**src/rtl/tbird_signal_ctrl.sv**
```systemverilog
// Thunderbird turn-indicator front-end controller.
// Debounces the stalk/hazard switches, arbitrates them against one-shot
// lane-change requests, and produces the sequencer's mode levels, step
// tick and step index. Lane-change flashing cancels itself after a fixed
// number of full 4-step sequences.
module tbird_signal_ctrl #(
    parameter int TICK_DIV     = 25000000,
    parameter int DEB_LEN      = 4,
    parameter int LANE_FLASHES = 3
) (
    input  logic       clk,
    input  logic       reset,
    input  logic       sw_left,
    input  logic       sw_right,
    input  logic       sw_haz,
    input  logic       lane_left_req,
    input  logic       lane_right_req,
    output logic       left,
    output logic       right,
    output logic       haz,
    output logic       step_en,
    output logic [2:0] mode,
    output logic [1:0] seq_step
);

    typedef enum logic [2:0] {
        MODE_OFF    = 3'd0,
        MODE_LEFT   = 3'd1,
        MODE_RIGHT  = 3'd2,
        MODE_LANE_L = 3'd3,
        MODE_LANE_R = 3'd4,
        MODE_HAZ    = 3'd5
    } mode_t;

    localparam int PW = (TICK_DIV > 2) ? $clog2(TICK_DIV) : 1;
    localparam int DW = $clog2(DEB_LEN + 1);
    localparam int FW = $clog2(LANE_FLASHES + 1);

    localparam logic [PW-1:0] PRESC_LAST = PW'(TICK_DIV - 1);
    localparam logic [DW-1:0] DEB_LAST   = DW'(DEB_LEN - 1);
    localparam logic [FW-1:0] FLASH_DONE = FW'(LANE_FLASHES);

    // Switch bit order used throughout: [0]=left, [1]=right, [2]=hazard.
    logic [2:0]    raw_s;
    logic [2:0]    deb_r;
    logic [DW-1:0] deb_cnt_r [3];

    mode_t         mode_r;
    mode_t         mode_next_s;
    logic          lane_acc_s;
    logic          restart_s;
    logic [PW-1:0] presc_r;
    logic [1:0]    seq_r;
    logic [FW-1:0] flash_r;

    assign raw_s = {sw_haz, sw_right, sw_left};

    // Debounce each switch: a disagreement must persist DEB_LEN cycles to flip the accepted value.
    always_ff @(posedge clk or posedge reset) begin
        if (reset) begin
            deb_r <= 3'b000;
            for (int i = 0; i < 3; i++) begin
                deb_cnt_r[i] <= {DW{1'b0}};
            end
        end else begin
            for (int i = 0; i < 3; i++) begin
                if (raw_s[i] != deb_r[i]) begin
                    if (deb_cnt_r[i] == DEB_LAST) begin
                        deb_r[i]     <= raw_s[i];
                        deb_cnt_r[i] <= {DW{1'b0}};
                    end else begin
                        deb_cnt_r[i] <= deb_cnt_r[i] + DW'(1);
                    end
                end else begin
                    deb_cnt_r[i] <= {DW{1'b0}};
                end
            end
        end
    end

    // Priority arbitration: hazard, then a single stalk, then lane requests, then lane hold/cancel.
    always_comb begin
        mode_next_s = MODE_OFF;
        lane_acc_s  = 1'b0;
        if (deb_r[2]) begin
            mode_next_s = MODE_HAZ;
        end else if (deb_r[0] ^ deb_r[1]) begin
            mode_next_s = deb_r[0] ? MODE_LEFT : MODE_RIGHT;
        end else if (lane_left_req && !lane_right_req) begin
            mode_next_s = MODE_LANE_L;
            lane_acc_s  = 1'b1;
        end else if (lane_right_req && !lane_left_req) begin
            mode_next_s = MODE_LANE_R;
            lane_acc_s  = 1'b1;
        end else begin
            case (mode_r)
                MODE_LANE_L, MODE_LANE_R: begin
                    mode_next_s = (flash_r == FLASH_DONE) ? MODE_OFF : mode_r;
                end
                default: begin
                    mode_next_s = MODE_OFF;
                end
            endcase
        end
    end

    // An accepted lane request restarts timing even when the mode itself is unchanged.
    assign restart_s = (mode_next_s != mode_r) || lane_acc_s;

    // Register mode, decoded levels, and the prescaler / step / flash counters.
    always_ff @(posedge clk or posedge reset) begin
        if (reset) begin
            mode_r  <= MODE_OFF;
            left    <= 1'b0;
            right   <= 1'b0;
            haz     <= 1'b0;
            step_en <= 1'b0;
            presc_r <= {PW{1'b0}};
            seq_r   <= 2'd0;
            flash_r <= {FW{1'b0}};
        end else begin
            mode_r <= mode_next_s;
            left   <= (mode_next_s == MODE_LEFT)  || (mode_next_s == MODE_LANE_L);
            right  <= (mode_next_s == MODE_RIGHT) || (mode_next_s == MODE_LANE_R);
            haz    <= (mode_next_s == MODE_HAZ);
            if (restart_s || (mode_next_s == MODE_OFF)) begin
                presc_r <= {PW{1'b0}};
                seq_r   <= 2'd0;
                flash_r <= {FW{1'b0}};
                step_en <= 1'b0;
            end else if (presc_r == PRESC_LAST) begin
                presc_r <= {PW{1'b0}};
                step_en <= 1'b1;
                seq_r   <= seq_r + 2'd1;
                if ((seq_r == 2'd3) &&
                    ((mode_r == MODE_LANE_L) || (mode_r == MODE_LANE_R))) begin
                    flash_r <= flash_r + FW'(1);
                end else begin
                    flash_r <= flash_r;
                end
            end else begin
                presc_r <= presc_r + PW'(1);
                step_en <= 1'b0;
            end
        end
    end

    assign mode     = mode_r;
    assign seq_step = seq_r;

endmodule

```
**config.mk**
```make
export PLATFORM = ihp-sg13g2
export DESIGN_NAME = tbird_signal_ctrl
export DESIGN_NICKNAME = d
export VERILOG_FILES = /design/src/rtl/tbird_signal_ctrl.sv
export SDC_FILE = /design/constraint.sdc
export NUM_CORES = 1
export LEC_CHECK = 0
export ABC_AREA = 1
export BUFFER_PORTS_ARGS = -buffer_cell sg13g2_buf_4
export CAP_MARGIN = 20
export CORE_MARGIN = 17
export CORE_UTILIZATION = 50
export DETAILED_ROUTE_END_ITERATION = 8
export PLACE_DENSITY = 0.8
export RECOVER_POWER = 50
export SYNTH_ARGS = -nofsm -noshare
export SYNTH_HDL_FRONTEND = slang
export SYNTH_SLANG_ARGS = --single-unit
```
**constraint.sdc**
```tcl
create_clock -name clk -period 2.2 [get_ports clk]
set_input_delay 0.44 -clock clk [delete_from_list [all_inputs] [get_ports clk]]
set_output_delay 0.44 -clock clk [all_outputs]
set_load 0.01 [all_outputs]
```
==> results of run 1 <==
metal layers:
layer	GRT usage (%)	vias to the layer above	routed length [um]
Metal5	0	-	0
Metal4	0	0	77
Metal3	8.52	21	2370
Metal2	14.3	688	2990
Metal1	-	907	-
synthesized netlist by cell type (all sizes together):
cell / number
dfrbpq: 48
nor2: 44
inv: 43
nor3: 34
nand2: 29
a21oi: 19
xnor2: 8
nand3: 5
nor2b: 5
nand4: 4
o21ai: 4
nor4: 3
and2: 2
buf: 2
or3: 1
registers in the layout, summed over array words and instances, names as in the netlist:
name / flops
haz: 1
flash_r: 2
right: 1
deb_r: 3
mode: 3
deb_cnt_r: 9
seq_step: 2
presc_r: 25
step_en: 1
left: 1
path summary, 6_finish.rpt:
kind                                        start                endpoint  slack [ns]  depth (start not counted)
max                          presc_r[0]$_DFF_PP0_   presc_r[24]$_DFF_PP0_        0.38                          9
min                        deb_cnt_r[0]$_DFF_PP0_  deb_cnt_r[0]$_DFF_PP0_        0.27                          1
min reg2reg                deb_cnt_r[0]$_DFF_PP0_  deb_cnt_r[0]$_DFF_PP0_        0.27                          1
max in group asynchronous                   reset   presc_r[11]$_DFF_PP0_        1.02                          4
max reg2reg                  presc_r[0]$_DFF_PP0_   presc_r[24]$_DFF_PP0_        0.38                          9
min in group asynchronous                   reset  deb_cnt_r[3]$_DFF_PP0_        0.62                          2
kinds of logic after synthesis:
| family | share of synthesized area [%] |
|---|---|
| flip-flops | 58.9 |
| buffers and inverters | 6.32 |
| AO/OA/AOI/OAI | 5.22 |
| XOR/XNOR | 2.91 |
| AND/OR/NAND/NOR | 26.7 |
power breakdown:
part	internal (mW)	total [mW]	switching [mW]
Sequential	1.36	1.43	0.0616
Combinational	0.155	0.424	0.269
Clock	0.150	0.323	0.173
Total	1.67	2.17	0.504
worst max-delay path, stage by stage (launching register included):
cell      delay, ns
dfrbpq_1       0.21
nand2_2        0.08
nor3_2         0.13
nand4_1        0.26
nor3_2         0.16
nand4_1        0.27
nor3_2         0.30
nand3_1        0.18
nand2_1        0.06
a21oi_1        0.06
final cells by class:
cell class,instances,area (um^2),share of cell area (%)
clock buffer,9,131,2.98
inverter,43,236,5.37
multi-input combinational,158,1390,31.7
sequential,48,2350,53.6
timing repair buffer,26,283,6.45
stage by stage:
| stage | instance area (um^2) | setup slack (ns) | total power [mW] | cells |
|---|---|---|---|---|
| 3_5_place_dp | 4270 | 0.339 | 1.88 | 275 |
| 3_3_place_gp | 4270 | 0.406 | 1.86 | 275 |
| 5_1_grt | 4390 | 0.185 | 2.30 | 284 |
| 2_1_floorplan | 3990 | 0.554 | 1.71 | 251 |
| 6_report | 4390 | 0.383 | 2.17 | 284 |
| 4_1_cts | 4410 | 0.396 | 2.20 | 284 |
==> flow_summary.ini, run 1 <==
[floorplanning]
nWellTaps = 0
fp-row-count = 23
dieWidth_um = 123
chipHeight_um = 123
die_area_um2 = 15200
core_box_area_um2 = 7720
pin_count = 16
floorplan.initialDensity_pct = 51.7

[clock_network]
clock_tree.root_cell = buf_4
cts_setup_buffers = 0
cts-htree-levels = 3
cts_resized = 0
clock_sink_count = 48
ctsLongestPathBuffers = 2
clkLatencyLatePin_ns = 0.23
cts.reportedPaths.clkPinSlew_ns = 0.04
cts_inserted_buffers = 9
clock_tree_from_tritoncts = built
hold_buffers = 0

[timing]
clock-skew-final_ns = 0.00495
layout_min_cycle_time_ns = 1.82
setup_viol = 0
slew_violations = 0
number_of_max_fanout_violations_in_the_final_report = 0
tightestPinTransition_ns = 0.291
slew_headroom_pct = 88.4
setup_tns_ns = 0
clock.fmax_mhz = 550
rsz_0062_raised_after_global_routing = no
fin_worst_hold_slack_ns = 0.270
period_share_pct = 82.6
final-hold-violation-count = 0

[cells_and_area]
most-common-layout-cells = dfrbpq_1 (48), nor2_1 (44), inv_1 (42), nor3_1 (31), nand2_1 (27)
fillers = 411
antennaDiodeCount = 0
layout-area-overhead-vs-synth_pct = 9.95
nets = 293
final_util_pct = 56.9
most_common_cell_after_layout_fill_and_taps_aside = dfrbpq_1
fraction_of_final_layout_cells_sized_beyond_drive_strength_1_pct = 9.15

[drt]
via_count = 1616
detail_route.drc_violations = 0
dr_pass1_iterations = 4
postRouteAntennaNets = 0
post_dr_wirelength_cell_um = 19.2
vias_per_cell = 5.69
drt-initial-drc-count = 62
postRouteWirelength_um = 5440

[synthesis]
synthesis.area_per_instance_um2 = 15.9
ys_warn_count = 1
postSynthCellCount = 251
synth.top_cell.area_share_pct = 58.9
yosys.cell_types.count = 19
mappedNetlistNets = 258
synth.top_cells.by_area = dfrbpq_1 (59%), nor2_1 (8.0%), nor3_1 (7.0%)
synth_sequential_area_ratio_pct = 58.9
synthesis.area_um2 = 3990
ys_seq_elements = 48
post-synth-top-area-cell = dfrbpq_1

[power]
worst_ir_drop_vdd_uv = 11400
cellPowerDensity_nw_per_um2 = 495
power.leakage_nw = 229

[placed_design]
dp_hpwl_um = 4190
port_buffers = 15
gp_routability_congestion = 0.470

[worst_hold_path]
worstHoldPathType = reg2reg

[grt]
grt_pass1_vias = 1683
globalRoute.totalOverflow = 0
grt_max_degree = 9
grt_first_pass_wirelength_um = 9500
antenna_found_initial = 0
grt_use_total_pct = 5.51

[run_status]
outcome = complete, no violations

[worst_setup_path]
endpoint_kind = flop
setup.worst_path.start_class = flop
critPathArrivalTime_ns = 1.93
critical_path_class = reg2reg
critical_path_peak_fanout = 8
worst_ep_required_time_ns = 2.31

[flow_run]
timing.max_cap.violations = 0
No activity file was read; power rests on OpenSTA's default activity.
==> inputs of run 2 (changes only) <==
ABC_AREA = 0   (was 1)
PLACE_DENSITY = 0.82   (was 0.8)
clock period = 1.5 ns   (was 2.2 ns; I/O delays follow)
==> run 2 against run 1 <==
Effect of this change: global-route usage is 0.22 points higher; register-to-register slack worse by 0.32 ns; total power up 56%; first-iteration DRC count increased by 6.5%; highest routed layer unchanged; final cell count grew 4.6%; area after synthesis is 9.7% higher; clock-buffer cell count unchanged; clock power is 48% higher; final area up 12%; setup slack got worse by 0.32 ns.
==> flow_summary.ini, run 2 <==
[run_status]
outcome = complete, no violations

[clock_network]
clock_sink_count = 48
clock_tree.root_cell = buf_4
ctsLongestPathBuffers = 2
clkLatencyLatePin_ns = 0.23
cts.reportedPaths.clkPinSlew_ns = 0.04
cts-htree-levels = 3
clock_tree_from_tritoncts = built
cts_inserted_buffers = 9

[drt]
drt-initial-drc-count = 66
via_count = 1725
post_dr_wirelength_cell_um = 21.1
detail_route.drc_violations = 0
dr_pass1_iterations = 4
postRouteWirelength_um = 6260
vias_per_cell = 5.81
postRouteAntennaNets = 0

[cells_and_area]
regMostFlops = presc_r
layout-area-overhead-vs-synth_pct = 12.6
post_layout_nonfiller_instances = 297
fillers = 436
top_regs = presc_r x25, deb_cnt_r x9
nets = 306
most_common_cell_after_layout_fill_and_taps_aside = dfrbpq_1
seqCellArea_um2 = 2360
largest_reg_flops = 25
fraction_of_final_layout_cells_sized_beyond_drive_strength_1_pct = 13.8
final_cell_area_um2 = 4930
most-common-layout-cells = dfrbpq_1 (44), nor2_1 (34), and2_1 (32), buf_4 (26), buf_1 (24)
antennaDiodeCount = 0
multiInputGateArea_um2 = 1910

[timing]
period_share_pct = 95.6
rsz_0062_raised_after_global_routing = yes
number_of_max_fanout_violations_in_the_final_report = 0
slew_headroom_pct = 90.4
final_critical_path_setup_slack_ns = 0.0656
setup_viol = 0
tightestPinTransition_ns = 0.241
slew_violations = 0
clock.fmax_mhz = 697
layout_min_cycle_time_ns = 1.43
final-hold-violation-count = 0
clock-skew-final_ns = 0.00438

[synthesis]
synthesis.area_per_instance_um2 = 17.7
postSynthCellCount = 248
yosys_most_used_dff = dfrbpq_1
synth.top_cells.by_area = dfrbpq_1 (54%), xnor2_1 (7.0%), and2_1 (6.8%)
synthesis.area_um2 = 4380
post-synth-top-area-cell = dfrbpq_1
synthTopCellsByCount = dfrbpq_1 (48), nor2_1 (34), and2_1 (33)
synth_sequential_area_ratio_pct = 53.7
ys_seq_elements = 48
mappedNetlistNets = 255
ys_warn_count = 1
synth.top_cell.area_share_pct = 53.7
yosys.cell_types.count = 28
most_frequent_cell_after_synthesis = dfrbpq_1

[floorplanning]
core_box_area_um2 = 8450
pin_count = 16
fp-row-count = 24
dieWidth_um = 128
floorplan.initialDensity_pct = 51.8
chipHeight_um = 128
die_area_um2 = 16300
nWellTaps = 0

[placed_design]
place_inst = 283
port_buffers = 15
detailed_place.area_um2 = 4760
dp_hpwl_um = 4650
gp_routability_congestion = 0.488
place_worst_setup_slack_ns = -0.0265

[flow_run]
timing.max_cap.violations = 0

[grt]
antenna_found_initial = 0
grt_use_total_pct = 5.72
grt_max_degree = 9
globalRoute.totalOverflow = 0
grt_first_pass_wirelength_um = 10200
grt_pass1_vias = 1746

[worst_setup_path]
critPathLaunch = mode[1]$_DFF_PP0_
worst_ep_required_time_ns = 1.62
critical_path_peak_fanout = 8
critical_path_class = reg2reg
critPathArrivalTime_ns = 1.55
endpoint_kind = flop
setup.worst_path.start_class = flop
regToRegStartpoint = mode[1]$_DFF_PP0_

[worst_hold_path]
hp-start = sw_haz
worstHoldPathType = in2reg

[power]
worst_ir_drop_vdd_uv = 8940
power.leakage_nw = 246
post-layout-total-power_mw = 3.39
cellPowerDensity_nw_per_um2 = 687
==> run 2: cell count changes after synthesis, moves of 3 or more <==
cell	before	now
nor2_1	44	34
nand4_1	4	8
nor3_1	31	2
buf_1	1	6
xor2_1	0	14
xnor2_1	8	21
inv_1	42	9
and2_1	2	33
mux2_1	0	3
nand2_1	27	16
nand2b_1	0	10
a21oi_1	19	5
a221oi_1	0	5
==> run 2: critical path, cell delays in order (launching register included) <==
cell	delay (ns)
dfrbpq_2	0.22
nand3b_1	0.17
a221oi_1	0.24
a21oi_2	0.10
nand2b_1	0.09
a221oi_1	0.15
buf_2	0.13
buf_4	0.12
and2_1	0.09
==> run 2: per-layer routing <==
layer	GRT usage [%]	vias up	wire (um)
Metal5	0	-	0
Metal4	0.0587	0	132
Metal3	8.50	34	2480
Metal2	15.1	738	3640
Metal1	-	953	-
==> run 2: area by class of cell <==
class	count	share of cell area, %
multi-input cells	183	38.6
flip-flops and latches	48	47.8
inverters	9	0.993
repair buffers	48	9.93
clock buffers	9	2.65
==> run 2: metrics by stage <==
step	utilization, %	hold WS (ns)	setup TNS, ns
4_1_cts	57.9	0.251	0
6_report	58.4	0.264	0
5_1_grt	58.4	0.231	-0.315
3_5_place_dp	56.3	0.268	-0.372
2_1_floorplan	-	0.211	0
3_3_place_gp	56.3	0.257	0
==> run 2: worst paths after layout <==
path                            slack [ns]                     end  depth (start not counted)
worst min register to register        0.28  deb_cnt_r[8]$_DFF_PP0_                          2
max in group asynchronous             0.48    presc_r[7]$_DFF_PP0_                          4
worst min-delay path                  0.26    deb_r[2]$_DFFE_PP0P_                          2
worst max register to register        0.07    presc_r[5]$_DFF_PP0_                          8
min in group asynchronous             0.50  deb_cnt_r[7]$_DFF_PP0_                          2
worst max-delay path                  0.07    presc_r[5]$_DFF_PP0_                          8
==> run 2: cells by family after synthesis <==
logic type | share of synthesized area (%)
xor+xnor | 11.6
simple gates | 26.1
flops | 53.7
mux | 1.24
buf+inv | 2.86
compound gates | 4.56
==> run 2: power breakdown <==
part	switching [mW]	internal, mW
Combinational	0.397	0.399
Sequential	0.119	2.00
Clock	0.256	0.220
Total	0.772	2.62
==> run 2: timing repair <==
item / CTS / global route
setup endpoints to repair: 0 / 28
setup buffers: 0 / 5
hold buffers: 0 / 0
resized for setup: 0 / 10
==> inputs of run 3 (changes only) <==
CORE_MARGIN = unset   (was 17)
PLACE_DENSITY = 0.73   (was 0.82)
==> run 3 against run 2 <==
Effect of this change: setup slack improved by 0.011 ns; final area is 1.9% higher; largest power group unchanged; worst hold slack improved by 0.0021 ns; highest routed layer unchanged; non-clock buffer count is 7 higher; sequential power is essentially flat; wire length fell by 5.1%; critical endpoint is now presc_r[20]$_DFF_PP0_; first-iteration DRC count unchanged; fmax increased by 0.80%; combinational power grew 13%; flip-flop and latch count unchanged; utilization is 1.1 points higher; critical path depth unchanged.
==> flow_summary.ini, run 3 (synthesized netlist as in run 2, its figures left out) <==
[run_status]
outcome = complete, no violations

[timing]
clock.fmax_mhz = 703
tightestPinTransition_ns = 0.259
period_share_pct = 94.9
final-hold-violation-count = 0
slew_violations = 0
rsz_0062_raised_after_global_routing = yes
slew_headroom_pct = 89.7
final_critical_path_setup_slack_ns = 0.0770
setup_viol = 0
clock-skew-final_ns = 0.00483
layout_min_cycle_time_ns = 1.42
number_of_max_fanout_violations_in_the_final_report = 0

[power]
power.leakage_nw = 236
cellPowerDensity_nw_per_um2 = 690
worst_ir_drop_vdd_uv = 6180

[clock_network]
cts.reportedPaths.clkPinSlew_ns = 0.04
cts_inserted_buffers = 9
cts-htree-levels = 3
clkLatencyLatePin_ns = 0.23
clock_sink_count = 48
clock_tree.root_cell = buf_4
hold_buffers = 0
ctsLongestPathBuffers = 2
clock_tree_from_tritoncts = built

[floorplanning]
core_box_area_um2 = 8450
fp-row-count = 24
die_area_um2 = 16500
pin_count = 16
floorplan.initialDensity_pct = 51.8
nWellTaps = 0
dieWidth_um = 129
chipHeight_um = 129

[worst_setup_path]
endpoint_kind = flop
worst_ep_required_time_ns = 1.61
setup.worst_path.start_class = flop
critical_path_peak_fanout = 8
critPathArrivalTime_ns = 1.53
critical_path_class = reg2reg

[placed_design]
dp_hpwl_um = 4610
place_worst_setup_slack_ns = -0.0118
port_buffers = 15
place_inst = 291
gp_routability_congestion = 0.479

[worst_hold_path]
worstHoldPathType = in2reg

[grt]
grt_pass1_vias = 1754
antenna_found_initial = 0
grt_first_pass_wirelength_um = 9960
grt_max_degree = 9
globalRoute.totalOverflow = 0
grt_use_total_pct = 5.44

[cells_and_area]
regMostFlops = presc_r
antennaDiodeCount = 0
largest_reg_flops = 25
most_common_cell_after_layout_fill_and_taps_aside = dfrbpq_1
top_regs = presc_r x25, deb_cnt_r x9
layout-area-overhead-vs-synth_pct = 14.8
fillers = 466
fraction_of_final_layout_cells_sized_beyond_drive_strength_1_pct = 14.8
nets = 313
post_layout_nonfiller_instances = 304
most-common-layout-cells = dfrbpq_1 (45), nor2_1 (34), and2_1 (33), buf_4 (25), buf_1 (25)

[drt]
drt-initial-drc-count = 66
postRouteWirelength_um = 5940
dr_pass1_iterations = 4
post_dr_wirelength_cell_um = 19.5
detail_route.drc_violations = 0
via_count = 1722
vias_per_cell = 5.66
postRouteAntennaNets = 0

[flow_run]
timing.max_cap.violations = 0
run 3: metal layers:
metal	part of all wire [%]	up-vias	routed length, um	GRT usage [%]
Metal1	-	971	-	-
Metal2	56	721	3310	13.9
Metal3	42	30	2500	8.46
Metal4	2.2	0	129	0.0866
Metal5	0	-	0	0
run 3: critical path, stage by stage, from the launching register on:
cell	delay (ns)
dfrbpq_1	0.22
and2_1	0.13
or4_1	0.22
a21oi_1	0.10
o21ai_1	0.10
a221oi_1	0.18
buf_4	0.16
buf_2	0.10
and2_1	0.08
run 3: repair_timing:
item / CTS / global route
resized for setup: 0 / 13
setup buffers: 0 / 4
hold endpoints to repair: 0 / 0
endpoints found under the setup margin: 0 / 29
run 3: layout make-up:
class	count	area, um^2	share of cell area [%]
Clock buffer	9	131	2.60
Timing Repair Buffer	55	590	11.7
Inverter	9	49.0	0.974
Multi-Input combinational cell	183	1900	37.8
Sequential cell	48	2360	46.9
run 3: stage by stage:
stage | utilization (%) | power [mW] | instance area [um^2] | TNS, ns | hold WS, ns
2_1_floorplan | - | 2.62 | 4380 | 0 | 0.211
3_3_place_gp | 56.9 | 2.90 | 4800 | 0 | 0.259
3_5_place_dp | 56.9 | 2.91 | 4800 | -0.0577 | 0.262
4_1_cts | 58.4 | 3.38 | 4930 | 0 | 0.258
5_1_grt | 59.5 | 3.66 | 5030 | -1.03 | 0.244
6_report | 59.5 | 3.47 | 5030 | 0 | 0.266
run 3: path summary, 6_finish.rpt:
path / cells after the start / startpoint / slack, ns / end
max in group asynchronous: 4 / reset / 0.54 / presc_r[11]$_DFF_PP0_
worst max register to register: 8 / flash_r[0]$_DFFE_PP0P_ / 0.08 / presc_r[20]$_DFF_PP0_
min in group asynchronous: 2 / reset / 0.52 / step_en$_DFF_PP0_
worst max-delay path: 8 / flash_r[0]$_DFFE_PP0P_ / 0.08 / presc_r[20]$_DFF_PP0_
worst min register to register: 2 / deb_cnt_r[5]$_DFF_PP0_ / 0.27 / deb_cnt_r[5]$_DFF_PP0_
worst min-delay path: 2 / sw_left / 0.27 / deb_r[0]$_DFFE_PP0P_
run 3: report_power, final:
| part | internal [mW] | total [mW] | switching [mW] |
|---|---|---|---|
| combinational | 0.489 | 0.903 | 0.413 |
| sequential | 1.99 | 2.09 | 0.100 |
| clock | 0.220 | 0.472 | 0.251 |
